File: src/rtl/sr_window_ctrl_pkg.sv
// Shared definitions for the window-buffer sequencer: FSM encodings and
// the counter-width helper used for column/row counters and window coordinates.
package sr_window_ctrl_pkg;

    typedef enum logic [1:0] {
        ST_IDLE   = 2'd0,
        ST_COL    = 2'd1,
        ST_ROW_UP = 2'd2,
        ST_DRAIN  = 2'd3
    } state_t;

    // Bits needed to count 0..n-1; never less than one bit so a degenerate
    // single-pixel dimension still yields a legal vector.
    function automatic int cnt_width(input int n);
        return (n > 1) ? $clog2(n) : 1;
    endfunction

endpackage

File: src/rtl/sr_window_ctrl_wrap_counter.sv
// Up-counter over 0..MAX with synchronous clear and a terminal-count flag.
// Used for both the column and row position of the raster scan.
module wrap_counter
    import sr_window_ctrl_pkg::*;
#(
    parameter int MAX   = 15,
    parameter int WIDTH = cnt_width(MAX + 1)
) (
    input  logic             clock,
    input  logic             reset,
    input  logic             enable,
    input  logic             clear,
    output logic [WIDTH-1:0] count,
    output logic             at_max
);

    assign at_max = (count == WIDTH'(MAX));

    // Clear has priority; an enabled step at MAX wraps back to zero.
    always_ff @(posedge clock or negedge reset) begin
        if (!reset) begin
            count <= '0;
        end else if (clear) begin
            count <= '0;
        end else if (enable) begin
            count <= at_max ? '0 : count + WIDTH'(1);
        end
    end

endmodule

File: src/rtl/sr_window_ctrl.sv
// Sequencer for a KERNEL-row shift-register window buffer. Accepts a raster
// pixel stream, steps the array (shift along a row, then one row-up shift at
// each row end) and presents each complete window's top-left coordinates to
// the MAC stage. The array is frozen while a window is waiting to be consumed.
//
//   state     | meaning
//   ----------+------------------------------------------------------------
//   ST_IDLE   | waiting for start; counters cleared on start
//   ST_COL    | accepting pixels along the current row
//   ST_ROW_UP | one-cycle row-up shift of the array before the next row
//   ST_DRAIN  | frame scanned; wait for the last window to be consumed
module sr_window_ctrl
    import sr_window_ctrl_pkg::*;
#(
    parameter  int IMG_WIDTH  = 16,
    parameter  int IMG_HEIGHT = 16,
    parameter  int KERNEL     = 3,
    localparam int COL_W      = cnt_width(IMG_WIDTH),
    localparam int ROW_W      = cnt_width(IMG_HEIGHT)
) (
    input  logic             clock,
    input  logic             reset,
    input  logic             start,
    input  logic             pixel_valid,
    output logic             pixel_ready,
    input  logic             window_ready,
    output logic             sr_enable,
    output logic             sr_shift_row_up,
    output logic             window_valid,
    output logic [COL_W-1:0] win_col,
    output logic [ROW_W-1:0] win_row,
    output logic             busy,
    output logic             done
);

    localparam int KM1 = KERNEL - 1;

    state_t state;
    state_t state_next;

    logic [COL_W-1:0] col;
    logic [ROW_W-1:0] row;
    logic             col_last;
    logic             row_last;
    logic             col_en;
    logic             col_clr;
    logic             row_en;
    logic             row_clr;
    logic             stall;
    logic             accept;
    logic             done_set;
    logic             win_hit;

    wrap_counter #(.MAX(IMG_WIDTH - 1), .WIDTH(COL_W)) u_col_cnt (
        .clock  (clock),
        .reset  (reset),
        .enable (col_en),
        .clear  (col_clr),
        .count  (col),
        .at_max (col_last)
    );

    wrap_counter #(.MAX(IMG_HEIGHT - 1), .WIDTH(ROW_W)) u_row_cnt (
        .clock  (clock),
        .reset  (reset),
        .enable (row_en),
        .clear  (row_clr),
        .count  (row),
        .at_max (row_last)
    );

    // An unconsumed window freezes the array; this is the only route from
    // window_ready into the array controls.
    assign stall = window_valid & ~window_ready;

    // A window is complete once KERNEL columns and KERNEL rows have been seen.
    assign win_hit = accept && (int'(col) >= KM1) && (int'(row) >= KM1);

    // State register.
    always_ff @(posedge clock or negedge reset) begin
        if (!reset) begin
            state <= ST_IDLE;
        end else begin
            state <= state_next;
        end
    end

    // Next-state and array controls; sr_enable follows accept in the same
    // cycle so the pixel lands in the array on the accepting edge.
    always_comb begin
        state_next      = state;
        pixel_ready     = 1'b0;
        sr_enable       = 1'b0;
        sr_shift_row_up = 1'b0;
        col_en          = 1'b0;
        col_clr         = 1'b0;
        row_en          = 1'b0;
        row_clr         = 1'b0;
        done_set        = 1'b0;
        accept          = 1'b0;
        case (state)
            ST_IDLE: begin
                if (start) begin
                    col_clr    = 1'b1;
                    row_clr    = 1'b1;
                    state_next = ST_COL;
                end
            end
            ST_COL: begin
                pixel_ready = ~stall;
                if (pixel_valid && !stall) begin
                    accept    = 1'b1;
                    sr_enable = 1'b1;
                    col_en    = 1'b1;
                    if (col_last) begin
                        state_next = row_last ? ST_DRAIN : ST_ROW_UP;
                    end
                end
            end
            ST_ROW_UP: begin
                if (!stall) begin
                    sr_enable       = 1'b1;
                    sr_shift_row_up = 1'b1;
                    row_en          = 1'b1;
                    state_next      = ST_COL;
                end
            end
            ST_DRAIN: begin
                if (!window_valid || window_ready) begin
                    done_set   = 1'b1;
                    state_next = ST_IDLE;
                end
            end
            default: begin
                state_next = ST_IDLE;
            end
        endcase
    end

    // Registered status outputs and window tracking; a new window on the same
    // edge as a consume keeps window_valid high with the new coordinates.
    always_ff @(posedge clock or negedge reset) begin
        if (!reset) begin
            window_valid <= 1'b0;
            win_col      <= '0;
            win_row      <= '0;
            busy         <= 1'b0;
            done         <= 1'b0;
        end else begin
            done <= done_set;
            busy <= (state_next != ST_IDLE);
            if (win_hit) begin
                window_valid <= 1'b1;
                win_col      <= col - COL_W'(KM1);
                win_row      <= row - ROW_W'(KM1);
            end else if (window_ready) begin
                window_valid <= 1'b0;
            end
        end
    end

endmodule

File: config.mk
export PLATFORM = asap7
export DESIGN_NAME = sr_window_ctrl
export DESIGN_NICKNAME = d
export VERILOG_FILES = /design/src/rtl/sr_window_ctrl_pkg.sv /design/src/rtl/sr_window_ctrl_wrap_counter.sv /design/src/rtl/sr_window_ctrl.sv
export SDC_FILE = /design/constraint.sdc
export NUM_CORES = 1
export LEC_CHECK = 0
export ABC_CLOCK_PERIOD_IN_PS = 532
export BUFFER_PORTS_ARGS = -buffer_cell BUFx2_ASAP7_75t_R
export CORE_UTILIZATION = 40
export CORNER = TC
export DETAILED_ROUTE_END_ITERATION = 16
export PLACE_DENSITY = 0.68
export RECOVER_POWER = 25
export SYNTH_ARGS = -nofsm -noshare
export SYNTH_HDL_FRONTEND = slang
export SYNTH_HIERARCHICAL = 1
export SYNTH_MINIMUM_KEEP_SIZE = 0
export SYNTH_SLANG_ARGS = --single-unit
File: constraint.sdc
# times in ps, capacitances in fF
create_clock -name clock -period 532 [get_ports clock]
set_input_delay 26.6 -clock clock [delete_from_list [all_inputs] [get_ports clock]]
set_output_delay 26.6 -clock clock [all_outputs]
set_load 10 [all_outputs]
==> results of run 1 <==
## sequential cells by signal (all words and copies together) (netlist names)
register	cells
u_row_cnt/count	4
window_valid	1
win_row	4
u_col_cnt/count	4
done	1
win_col	4
state	2
busy	1
## final cells by class
cell class              count  area share
well taps                  46      0.0672
tie cells                  21      0.0460
repair buffers             19      0.0694
inverters                  27      0.0606
flip-flops and latches     21       0.399
clock buffers               4      0.0146
multi-input cells          67       0.343
## cell usage in the layout, fill, tap and decap left out, types with 2 or more instances in the layout
| cell | Yosys | layout |
|---|---|---|
| AND2x2_ASAP7_75t_R | 3 | 3 |
| AND3x1_ASAP7_75t_R | 8 | 8 |
| AND4x1_ASAP7_75t_R | 3 | 3 |
| AO21x1_ASAP7_75t_R | 10 | 10 |
| AOI21x1_ASAP7_75t_R | 2 | 2 |
| BUFx2_ASAP7_75t_R | 0 | 23 |
| DFFASRHQNx1_ASAP7_75t_R | 21 | 21 |
| INVx1_ASAP7_75t_R | 25 | 25 |
| INVx2_ASAP7_75t_R | 2 | 2 |
| NAND2x1_ASAP7_75t_R | 3 | 3 |
| NOR2x1_ASAP7_75t_R | 6 | 6 |
| OA211x2_ASAP7_75t_R | 3 | 3 |
| OA21x2_ASAP7_75t_R | 8 | 8 |
| OR2x2_ASAP7_75t_R | 3 | 3 |
| OR3x1_ASAP7_75t_R | 4 | 4 |
| TIEHIx1_ASAP7_75t_R | 3 | 21 |
| XNOR2x2_ASAP7_75t_R | 3 | 3 |
## routing by layer
layer | vias to the layer above | routed length (µm) | GRT usage
M6 | 0 | 0 | 0
M5 | 0 | 20 | 0.0290
M7 | - | 0 | 0
M1 | 444 | - | -
M2 | 618 | 100 | 0.104
M3 | 61 | 136 | 0.106
M4 | 20 | 19 | 0.0138
## repair_timing
item | 4_1_cts | 5_1_grt
gates resized for setup | 0 | 0
hold buffers | 1 | 0
setup endpoints to repair | 0 | 0
hold endpoints to repair | 21 | 0
## metrics by stage
stage	setup slack [ps]	power, mW	hold WS (ps)	util	cell area [µm²]
floorplan	291	0.170	5.44	-	17.3
global placement	277	0.181	43.8	0.495	19.6
detailed placement	274	0.182	44.2	0.495	19.6
CTS	219	0.203	1.50	0.504	20.0
global route	209	0.209	2.18	0.504	20.0
finish	219	0.202	1.16	0.504	20.0
## cells by family (layout without fill, tap and decap cells)
family,after synthesis,after routing,share of synthesized area
other cells,3,21,0.00794
buf+inv,30,50,0.0961
xor+xnor,4,4,0.0388
flops,21,21,0.481
simple gates,37,37,0.212
compound gates,26,26,0.164
## worst max path at each step
stage                                         from                endpoint  slack [ps]  cells after the start
global route                    state[0]$_DFF_PN0_               sr_enable         209                      4
floorplan           u_col_cnt/count[0]$_DFFE_PN0P_          busy$_DFF_PN0_         291                      6
detailed placement  u_col_cnt/count[1]$_DFFE_PN0P_  win_col[3]$_DFFE_PN0P_         274                      5
finish                          state[0]$_DFF_PN0_               sr_enable         219                      4
global placement    u_col_cnt/count[1]$_DFFE_PN0P_  win_row[2]$_DFFE_PN0P_         277                      5
CTS                             state[0]$_DFF_PN0_               sr_enable         219                      4
## power groups by stage
stage	Clock [mW]	Combinational [mW]	Sequential, mW
final	0.0215	0.110	0.0706
after global routing	0.0230	0.114	0.0715
after CTS	0.0220	0.111	0.0706
after detailed placement	0	0.110	0.0721
after global placement	0	0.109	0.0719
after floorplan	0	0.102	0.0684
==> impl_results.html, run 1 <==
<table>
<tr><th>Metric</th><th>Value</th></tr>
<tr><th colspan="2">Power</th></tr>
<tr><td>Cell internal power dissipation</td><td>109 µW</td></tr>
<tr><td>Power share of the sequential group</td><td>0.349</td></tr>
<tr><td>Net Sw Frac</td><td>0.462</td></tr>
<tr><td>Proportion of power drawn by combinational gates</td><td>0.545</td></tr>
<tr><td>Worst supply voltage drop on vdd</td><td>2.50 mV</td></tr>
<tr><td>Clock network fraction of total power</td><td>0.106</td></tr>
<tr><td>Switch Pwr</td><td>93.5 µW</td></tr>
<tr><td>Static leakage</td><td>14.2 nW</td></tr>
<tr><td>Power density cells</td><td>10100 nW/µm²</td></tr>
<tr><th colspan="2">GRT</th></tr>
<tr><td>Global-route usage over all layers</td><td>0.0514</td></tr>
<tr><td>Number of global-route vias before repair</td><td>1092</td></tr>
<tr><td>Total congestion overflow</td><td>0</td></tr>
<tr><td>First-pass GRT wire length</td><td>457 µm</td></tr>
<tr><td>Maximum number of pins on one net before global-route repair</td><td>22</td></tr>
<tr><th colspan="2">Worst setup path</th></tr>
<tr><td>Worst Reg2Reg Path Length in Cells</td><td>5</td></tr>
<tr><td>Arrival @ worst endpoint</td><td>286 ps</td></tr>
<tr><td>CP startpoint kind</td><td>register</td></tr>
<tr><td>Cell family contributing the most delay on the critical path</td><td>flip-flops</td></tr>
<tr><td>Crit path cell chain</td><td>INVx2, AND3x1, OR2x2, BUFx2</td></tr>
<tr><td>Crit-path max cell delay</td><td>94 ps</td></tr>
<tr><td>R2r endpoint</td><td>win_col[3]$_DFFE_PN0P_</td></tr>
<tr><td>CP Capture Type</td><td>output pin</td></tr>
<tr><td>Highest-delay cell along the critical path</td><td>DFFASRHQNx1_ASAP7_75t_R</td></tr>
<tr><td>Reg2reg start</td><td>u_col_cnt/count[1]$_DFFE_PN0P_</td></tr>
<tr><td>Worst path bufs/invs</td><td>2</td></tr>
<tr><td>Path type of the worst setup path</td><td>reg -&gt; out</td></tr>
<tr><td>Setup slack, reg-to-reg</td><td>271 ps</td></tr>
<tr><td>Biggest fanout along the worst timing path</td><td>8</td></tr>
<tr><td>CP Data Required Time</td><td>505 ps</td></tr>
<tr><th colspan="2">Floorplan</th></tr>
<tr><td>Total I/O pin count</td><td>19</td></tr>
<tr><td>Die span in x</td><td>8.43 µm</td></tr>
<tr><td>Core region area</td><td>39.6 µm²</td></tr>
<tr><td># rows</td><td>23</td></tr>
<tr><td>Area enclosed by the die boundary</td><td>71.0 µm²</td></tr>
<tr><td>Initial cell density of the core</td><td>0.418</td></tr>
<tr><td>Overall die height</td><td>8.43 µm</td></tr>
<tr><th colspan="2">Synthesis</th></tr>
<tr><td>Library cell occupying the most area in the post-synthesis netlist</td><td>DFFASRHQNx1_ASAP7_75t_R</td></tr>
<tr><td>Cell types with the highest counts after synthesis</td><td>INVx1_ASAP7_75t_R, DFFASRHQNx1_ASAP7_75t_R, AO21x1_ASAP7_75t_R, AND3x1_ASAP7_75t_R, OA21x2_ASAP7_75t_R</td></tr>
<tr><td>Post-synthesis async set-or-reset flop share</td><td>1.00</td></tr>
<tr><td>Top cell type's share of synthesized area</td><td>0.481</td></tr>
<tr><td>Yosys warns</td><td>34</td></tr>
<tr><td>Number of flip-flops and latches in the synthesized netlist</td><td>21</td></tr>
<tr><td>Number of distinct library cells after synthesis</td><td>29</td></tr>
<tr><td>Number of instances in the synthesized netlist</td><td>121</td></tr>
<tr><td>Biggest area contributors in the synthesized netlist</td><td>DFFASRHQNx1_ASAP7_75t_R, INVx1_ASAP7_75t_R, AO21x1_ASAP7_75t_R</td></tr>
<tr><td>Register area share after synthesis</td><td>0.481</td></tr>
<tr><td>Most instantiated flip-flop cell in the synthesis netlist</td><td>DFFASRHQNx1_ASAP7_75t_R</td></tr>
<tr><td>Syn Area/Cell</td><td>0.137 µm²</td></tr>
<tr><td>Most used standard cell by instance count after synthesis</td><td>INVx1_ASAP7_75t_R</td></tr>
<tr><td>Synthesized area</td><td>16.5 µm²</td></tr>
<tr><th colspan="2">Drt</th></tr>
<tr><td>Detailed-route DRC error count</td><td>0</td></tr>
<tr><td>Number of nets still failing antenna checks after routing</td><td>0</td></tr>
<tr><td>DR WL/cell</td><td>1.35 µm</td></tr>
<tr><td>Final wirelength</td><td>277 µm</td></tr>
<tr><td>Initial DRC count</td><td>2</td></tr>
<tr><td>Number of iterations in the first detailed-routing pass</td><td>2</td></tr>
<tr><td>Post-DR vias/cell</td><td>5.58</td></tr>
<tr><td>Total via count in the routed design</td><td>1143</td></tr>
<tr><th colspan="2">Timing</th></tr>
<tr><td>Setup repair after global routing missed its margin</td><td>false</td></tr>
<tr><td>Sum of negative setup slack</td><td>0 ps</td></tr>
<tr><td>Clock skew after layout</td><td>3.91 ps</td></tr>
<tr><td>Final critical-path share of the clock period</td><td>0.588</td></tr>
<tr><td>Final number of hold-violating endpoints</td><td>0</td></tr>
<tr><td>Min cycle time layout</td><td>313 ps</td></tr>
<tr><td>Fmax</td><td>3200 MHz</td></tr>
<tr><td>Final Max Slew Viols</td><td>0</td></tr>
<tr><td>Remaining max-slew budget at the tightest pin</td><td>0.711</td></tr>
<tr><td>Final-report setup violation count</td><td>0</td></tr>
<tr><td>Slew at the pin closest to its max-slew limit</td><td>92.6 ps</td></tr>
<tr><th colspan="2">Clock network</th></tr>
<tr><td>CTS H-tree depth</td><td>1</td></tr>
<tr><td>Sink Count</td><td>21</td></tr>
<tr><td>Post-CTS Repair Setup Buffers</td><td>0</td></tr>
<tr><td>Buffers from clock root to sink, at most</td><td>2</td></tr>
<tr><td>Clock-pin slew of the registers on the worst-case setup and hold paths</td><td>34 ps</td></tr>
<tr><td>Number of buffers added by the clock tree synthesis step</td><td>3</td></tr>
<tr><td>Root cell of the clock tree</td><td>BUFx2_ASAP7_75t_R</td></tr>
<tr><td>Clock latency at the later pin of the worst-skew pair</td><td>47 ps</td></tr>
<tr><td>Clock tree from TritonCTS</td><td>done</td></tr>
<tr><th colspan="2">Finish</th></tr>
<tr><td>Multi-input gate area in the final layout</td><td>6.85 µm²</td></tr>
<tr><td>Final-layout fill cell count</td><td>209</td></tr>
<tr><td>Number of nets in the finished design</td><td>165</td></tr>
<tr><td>Antenna Cells</td><td>0</td></tr>
<tr><td>Fraction of final layout cells with drive strength greater than 1</td><td>0.321</td></tr>
<tr><td>Sequential cell area</td><td>7.96 µm²</td></tr>
<tr><td>Synth-to-Final Area Change</td><td>20.7%</td></tr>
<tr><td>Post-Layout Cell Count</td><td>205</td></tr>
<tr><th colspan="2">Place</th></tr>
<tr><td>I/O Buffers</td><td>18</td></tr>
<tr><td>Post-placement cell count</td><td>200</td></tr>
<tr><td>DPL Wire Length</td><td>218 µm</td></tr>
<tr><td>Global placement routability congestion</td><td>0.485</td></tr>
<tr><th colspan="2">Run status</th></tr>
<tr><td>Run status</td><td>complete, no violations</td></tr>
<tr><th colspan="2">Flow run</th></tr>
<tr><td>Number of maximum-capacitance violations</td><td>0</td></tr>
<tr><th colspan="2">Min path</th></tr>
<tr><td>Class of the most critical hold timing path</td><td>in -&gt; async</td></tr>
</table>
No activity file was read; power rests on OpenSTA's default activity.
==> run 2, diff against run 1 <==
ABC_CLOCK_PERIOD_IN_PS = 275   (was 532)
PLACE_DENSITY = 0.7   (was 0.68)
clock period = 275 ps   (was 532 ps; I/O delays follow)
==> run 2 against run 1 <==
Sequential share of layout area down 1.4 points; largest power group unchanged; die area unchanged; critical path type unchanged; critical endpoint unchanged; sequential cell count is the same; utilization is 1.8 points higher; register-to-register slack got worse by 250 ps; clock power grew 94%.
==> impl_results.html, run 2 (synthesized netlist as in run 1, its figures left out) <==
<table>
<tr><th>Metric</th><th>Value</th></tr>
<tr><th colspan="2">Finish</th></tr>
<tr><td>Multi-input gate area in the final layout</td><td>6.87 µm² (+0.21%)</td></tr>
<tr><td>Most frequent standard cell in the layout excluding fill and tap cells</td><td>INVx1_ASAP7_75t_R</td></tr>
<tr><td>Antenna Cells</td><td>0 (unchanged)</td></tr>
<tr><td>Final-layout fill cell count</td><td>223 (+6.7%)</td></tr>
<tr><td>Synth-to-Final Area Change</td><td>25.0%</td></tr>
<tr><td>Most frequent cells in the layout</td><td>INVx1_ASAP7_75t_R, BUFx2_ASAP7_75t_R, DFFASRHQNx1_ASAP7_75t_R, TIEHIx1_ASAP7_75t_R, AO21x1_ASAP7_75t_R</td></tr>
<tr><td>Post-Layout Cell Count</td><td>213 (+3.9%)</td></tr>
<tr><td>Fraction of final layout cells with drive strength greater than 1</td><td>0.359 (+0.0385)</td></tr>
<tr><td>Sequential cell area</td><td>7.96 µm² (unchanged)</td></tr>
<tr><td>Number of nets in the finished design</td><td>173 (+4.8%)</td></tr>
<tr><th colspan="2">Drt</th></tr>
<tr><td>Final wirelength</td><td>290 µm (+4.7%)</td></tr>
<tr><td>Number of nets still failing antenna checks after routing</td><td>0 (unchanged)</td></tr>
<tr><td>Initial DRC count</td><td>17 (+15)</td></tr>
<tr><td>Detailed-route DRC error count</td><td>0 (unchanged)</td></tr>
<tr><td>Total via count in the routed design</td><td>1173 (+2.6%)</td></tr>
<tr><td>Post-DR vias/cell</td><td>5.51 (-1.2%)</td></tr>
<tr><td>DR WL/cell</td><td>1.36 µm (+0.76%)</td></tr>
<tr><td>Number of iterations in the first detailed-routing pass</td><td>2 (unchanged)</td></tr>
<tr><th colspan="2">Worst setup path</th></tr>
<tr><td>Worst Reg2Reg Path Length in Cells</td><td>5 (unchanged)</td></tr>
<tr><td>Arrival @ worst endpoint</td><td>251 ps (-36 ps)</td></tr>
<tr><td>Critical path's most frequent cell</td><td>BUFx3_ASAP7_75t_R</td></tr>
<tr><td>Reg2reg start</td><td>u_col_cnt/count[2]$_DFFE_PN0P_</td></tr>
<tr><td>R2r endpoint</td><td>win_col[3]$_DFFE_PN0P_</td></tr>
<tr><td>Crit path cell chain</td><td>BUFx3, AND3x2, OR2x2, BUFx3</td></tr>
<tr><td>Path type of the worst setup path</td><td>reg -&gt; out</td></tr>
<tr><td>CP startpoint kind</td><td>register</td></tr>
<tr><td>Worst path bufs/invs</td><td>2 (unchanged)</td></tr>
<tr><td>CP Capture Type</td><td>output pin</td></tr>
<tr><td>Biggest fanout along the worst timing path</td><td>9 (+1)</td></tr>
<tr><td>Highest-delay cell along the critical path</td><td>DFFASRHQNx1_ASAP7_75t_R</td></tr>
<tr><td>Setup slack, reg-to-reg</td><td>22 ps (-249 ps)</td></tr>
<tr><td>Cell family contributing the most delay on the critical path</td><td>simple AND/OR/NAND/NOR gates</td></tr>
<tr><td>CP Data Required Time</td><td>261 ps (-244 ps)</td></tr>
<tr><td>Crit-path max cell delay</td><td>69 ps (-25 ps)</td></tr>
<tr><th colspan="2">Power</th></tr>
<tr><td>Power density cells</td><td>19600 nW/µm² (+93%)</td></tr>
<tr><td>Net Sw Frac</td><td>0.453 (-0.00879)</td></tr>
<tr><td>Proportion of power drawn by combinational gates</td><td>0.575 (+0.030)</td></tr>
<tr><td>Worst supply voltage drop on vdd</td><td>4.76 mV (+90%)</td></tr>
<tr><td>Switch Pwr</td><td>183 µW (+96%)</td></tr>
<tr><td>Power share of the sequential group</td><td>0.322 (-0.027)</td></tr>
<tr><td>Static leakage</td><td>15.3 nW (+8.4%)</td></tr>
<tr><td>Cell internal power dissipation</td><td>221 µW (+100%)</td></tr>
<tr><td>Clock network fraction of total power</td><td>0.103 (-0.003)</td></tr>
<tr><th colspan="2">Timing</th></tr>
<tr><td>Final-report setup violation count</td><td>0 (unchanged)</td></tr>
<tr><td>Sum of negative setup slack</td><td>0 ps (unchanged)</td></tr>
<tr><td>Final Max Slew Viols</td><td>0 (unchanged)</td></tr>
<tr><td>Setup repair after global routing missed its margin</td><td>false</td></tr>
<tr><td>Clock skew after layout</td><td>4.34 ps (+0.432 ps)</td></tr>
<tr><td>Final number of hold-violating endpoints</td><td>0 (unchanged)</td></tr>
<tr><td>Fmax</td><td>3780 MHz</td></tr>
<tr><td>Slew at the pin closest to its max-slew limit</td><td>90.1 ps (-2.48 ps)</td></tr>
<tr><td>Min cycle time layout</td><td>264 ps</td></tr>
<tr><td>Final critical-path share of the clock period</td><td>0.961</td></tr>
<tr><td>Remaining max-slew budget at the tightest pin</td><td>0.718 (+0.00774)</td></tr>
<tr><th colspan="2">Floorplan</th></tr>
<tr><td>Total I/O pin count</td><td>19 (unchanged)</td></tr>
<tr><td>Area enclosed by the die boundary</td><td>71.0 µm² (unchanged)</td></tr>
<tr><td>Initial cell density of the core</td><td>0.418 (unchanged)</td></tr>
<tr><td># rows</td><td>23 (unchanged)</td></tr>
<tr><td>Core region area</td><td>39.6 µm² (unchanged)</td></tr>
<tr><td>Die span in x</td><td>8.43 µm (unchanged)</td></tr>
<tr><td>Overall die height</td><td>8.43 µm (unchanged)</td></tr>
<tr><th colspan="2">Min path</th></tr>
<tr><td>Class of the most critical hold timing path</td><td>in -&gt; async</td></tr>
<tr><th colspan="2">Run status</th></tr>
<tr><td>Run status</td><td>complete, no violations</td></tr>
<tr><th colspan="2">Flow run</th></tr>
<tr><td>Number of maximum-capacitance violations</td><td>0 (unchanged)</td></tr>
<tr><th colspan="2">Clock network</th></tr>
<tr><td>Clock tree from TritonCTS</td><td>done</td></tr>
<tr><td>Buffers from clock root to sink, at most</td><td>2 (unchanged)</td></tr>
<tr><td>Number of buffers added by the clock tree synthesis step</td><td>3 (unchanged)</td></tr>
<tr><td>Sink Count</td><td>21 (unchanged)</td></tr>
<tr><td>Clock latency at the later pin of the worst-skew pair</td><td>47 ps (about the same)</td></tr>
<tr><td>Root cell of the clock tree</td><td>BUFx2_ASAP7_75t_R</td></tr>
<tr><td>CTS H-tree depth</td><td>1 (unchanged)</td></tr>
<tr><td>Clock-pin slew of the registers on the worst-case setup and hold paths</td><td>35 ps (about the same)</td></tr>
<tr><th colspan="2">GRT</th></tr>
<tr><td>Total congestion overflow</td><td>0 (unchanged)</td></tr>
<tr><td>Number of global-route vias before repair</td><td>1146 (+4.9%)</td></tr>
<tr><td>Global-route usage over all layers</td><td>0.0545 (+0.00315)</td></tr>
<tr><td>Maximum number of pins on one net before global-route repair</td><td>22 (unchanged)</td></tr>
<tr><td>First-pass GRT wire length</td><td>479 µm (+4.8%)</td></tr>
<tr><th colspan="2">Place</th></tr>
<tr><td>Post-placement cell count</td><td>203 (+1.5%)</td></tr>
<tr><td>DPL Wire Length</td><td>228 µm (+4.6%)</td></tr>
<tr><td>I/O Buffers</td><td>18 (unchanged)</td></tr>
<tr><td>Global placement routability congestion</td><td>0.469 (-3.3%)</td></tr>
</table>
run 2: through the flow:
| stage | hold WS, ps | util | power, mW | worst slack (ps) | cell area (µm²) |
|---|---|---|---|---|---|
| 2_1_floorplan | -7.41 | - | 0.329 | 33.6 | 17.3 |
| 4_1_cts | 2.41 | 0.522 | 0.406 | 2.82 | 20.6 |
| 6_report | 3.13 | 0.522 | 0.405 | 10.7 | 20.7 |
| 5_1_grt | 2.25 | 0.522 | 0.419 | 2.09 | 20.7 |
| 3_5_place_dp | 30.6 | 0.502 | 0.362 | 24.9 | 19.9 |
| 3_3_place_gp | 29.9 | 0.502 | 0.359 | 30.2 | 19.9 |
run 2: worst max path at each step:
stage,start,to,slack (ps),depth (start not counted)
2_1_floorplan,u_col_cnt/count[0]$_DFFE_PN0P_,busy$_DFF_PN0_,34,6
3_3_place_gp,u_col_cnt/count[3]$_DFFE_PN0P_,win_col[3]$_DFFE_PN0P_,30,5
3_5_place_dp,u_col_cnt/count[3]$_DFFE_PN0P_,win_col[3]$_DFFE_PN0P_,25,5
4_1_cts,state[0]$_DFF_PN0_,sr_enable,3,4
5_1_grt,state[0]$_DFF_PN0_,sr_enable,2,4
6_report,state[0]$_DFF_PN0_,sr_enable,11,4
run 2: repair_timing:
action / CTS / global route
setup endpoints to repair: 1 / 1
setup buffers: 3 / 0
hold buffers: 3 / 0
gates resized for setup: 1 / 1
endpoints found under the hold margin: 22 / 0
run 2: cell type report:
| type | count | share of cell area |
|---|---|---|
| tie cells | 21 | 0.0445 |
| well taps | 46 | 0.0649 |
| flip-flops and latches | 21 | 0.385 |
| repair buffers | 27 | 0.100 |
| clock buffers | 4 | 0.0141 |
| multi-input cells | 67 | 0.332 |
| inverters | 27 | 0.0586 |
run 2: routing by layer:
metal | global-route usage | routed length, µm | up-vias
M7 | 0 | 0 | -
M6 | 0 | 0 | 0
M5 | 0.0176 | 11 | 0
M4 | 0.0186 | 24 | 15
M3 | 0.113 | 149 | 57
M2 | 0.118 | 106 | 641
M1 | - | - | 460
run 2: power groups by stage:
stage	combinational, mW	clock [mW]	sequential, mW
after floorplan	0.197	0	0.132
after global placement	0.226	0	0.134
after detailed placement	0.227	0	0.135
after CTS	0.233	0.0427	0.130
after global routing	0.242	0.0453	0.132
final	0.233	0.0417	0.130
run 2: worst reg2reg max path, stage by stage (launching register included):
cell and delay [ps]:
DFFASRHQNx1_ASAP7_75t_R 67, INVx1_ASAP7_75t_R 27, OR3x1_ASAP7_75t_R 23, AND4x1_ASAP7_75t_R 61, NAND2x2_ASAP7_75t_R 32, AO32x1_ASAP7_75t_R 41
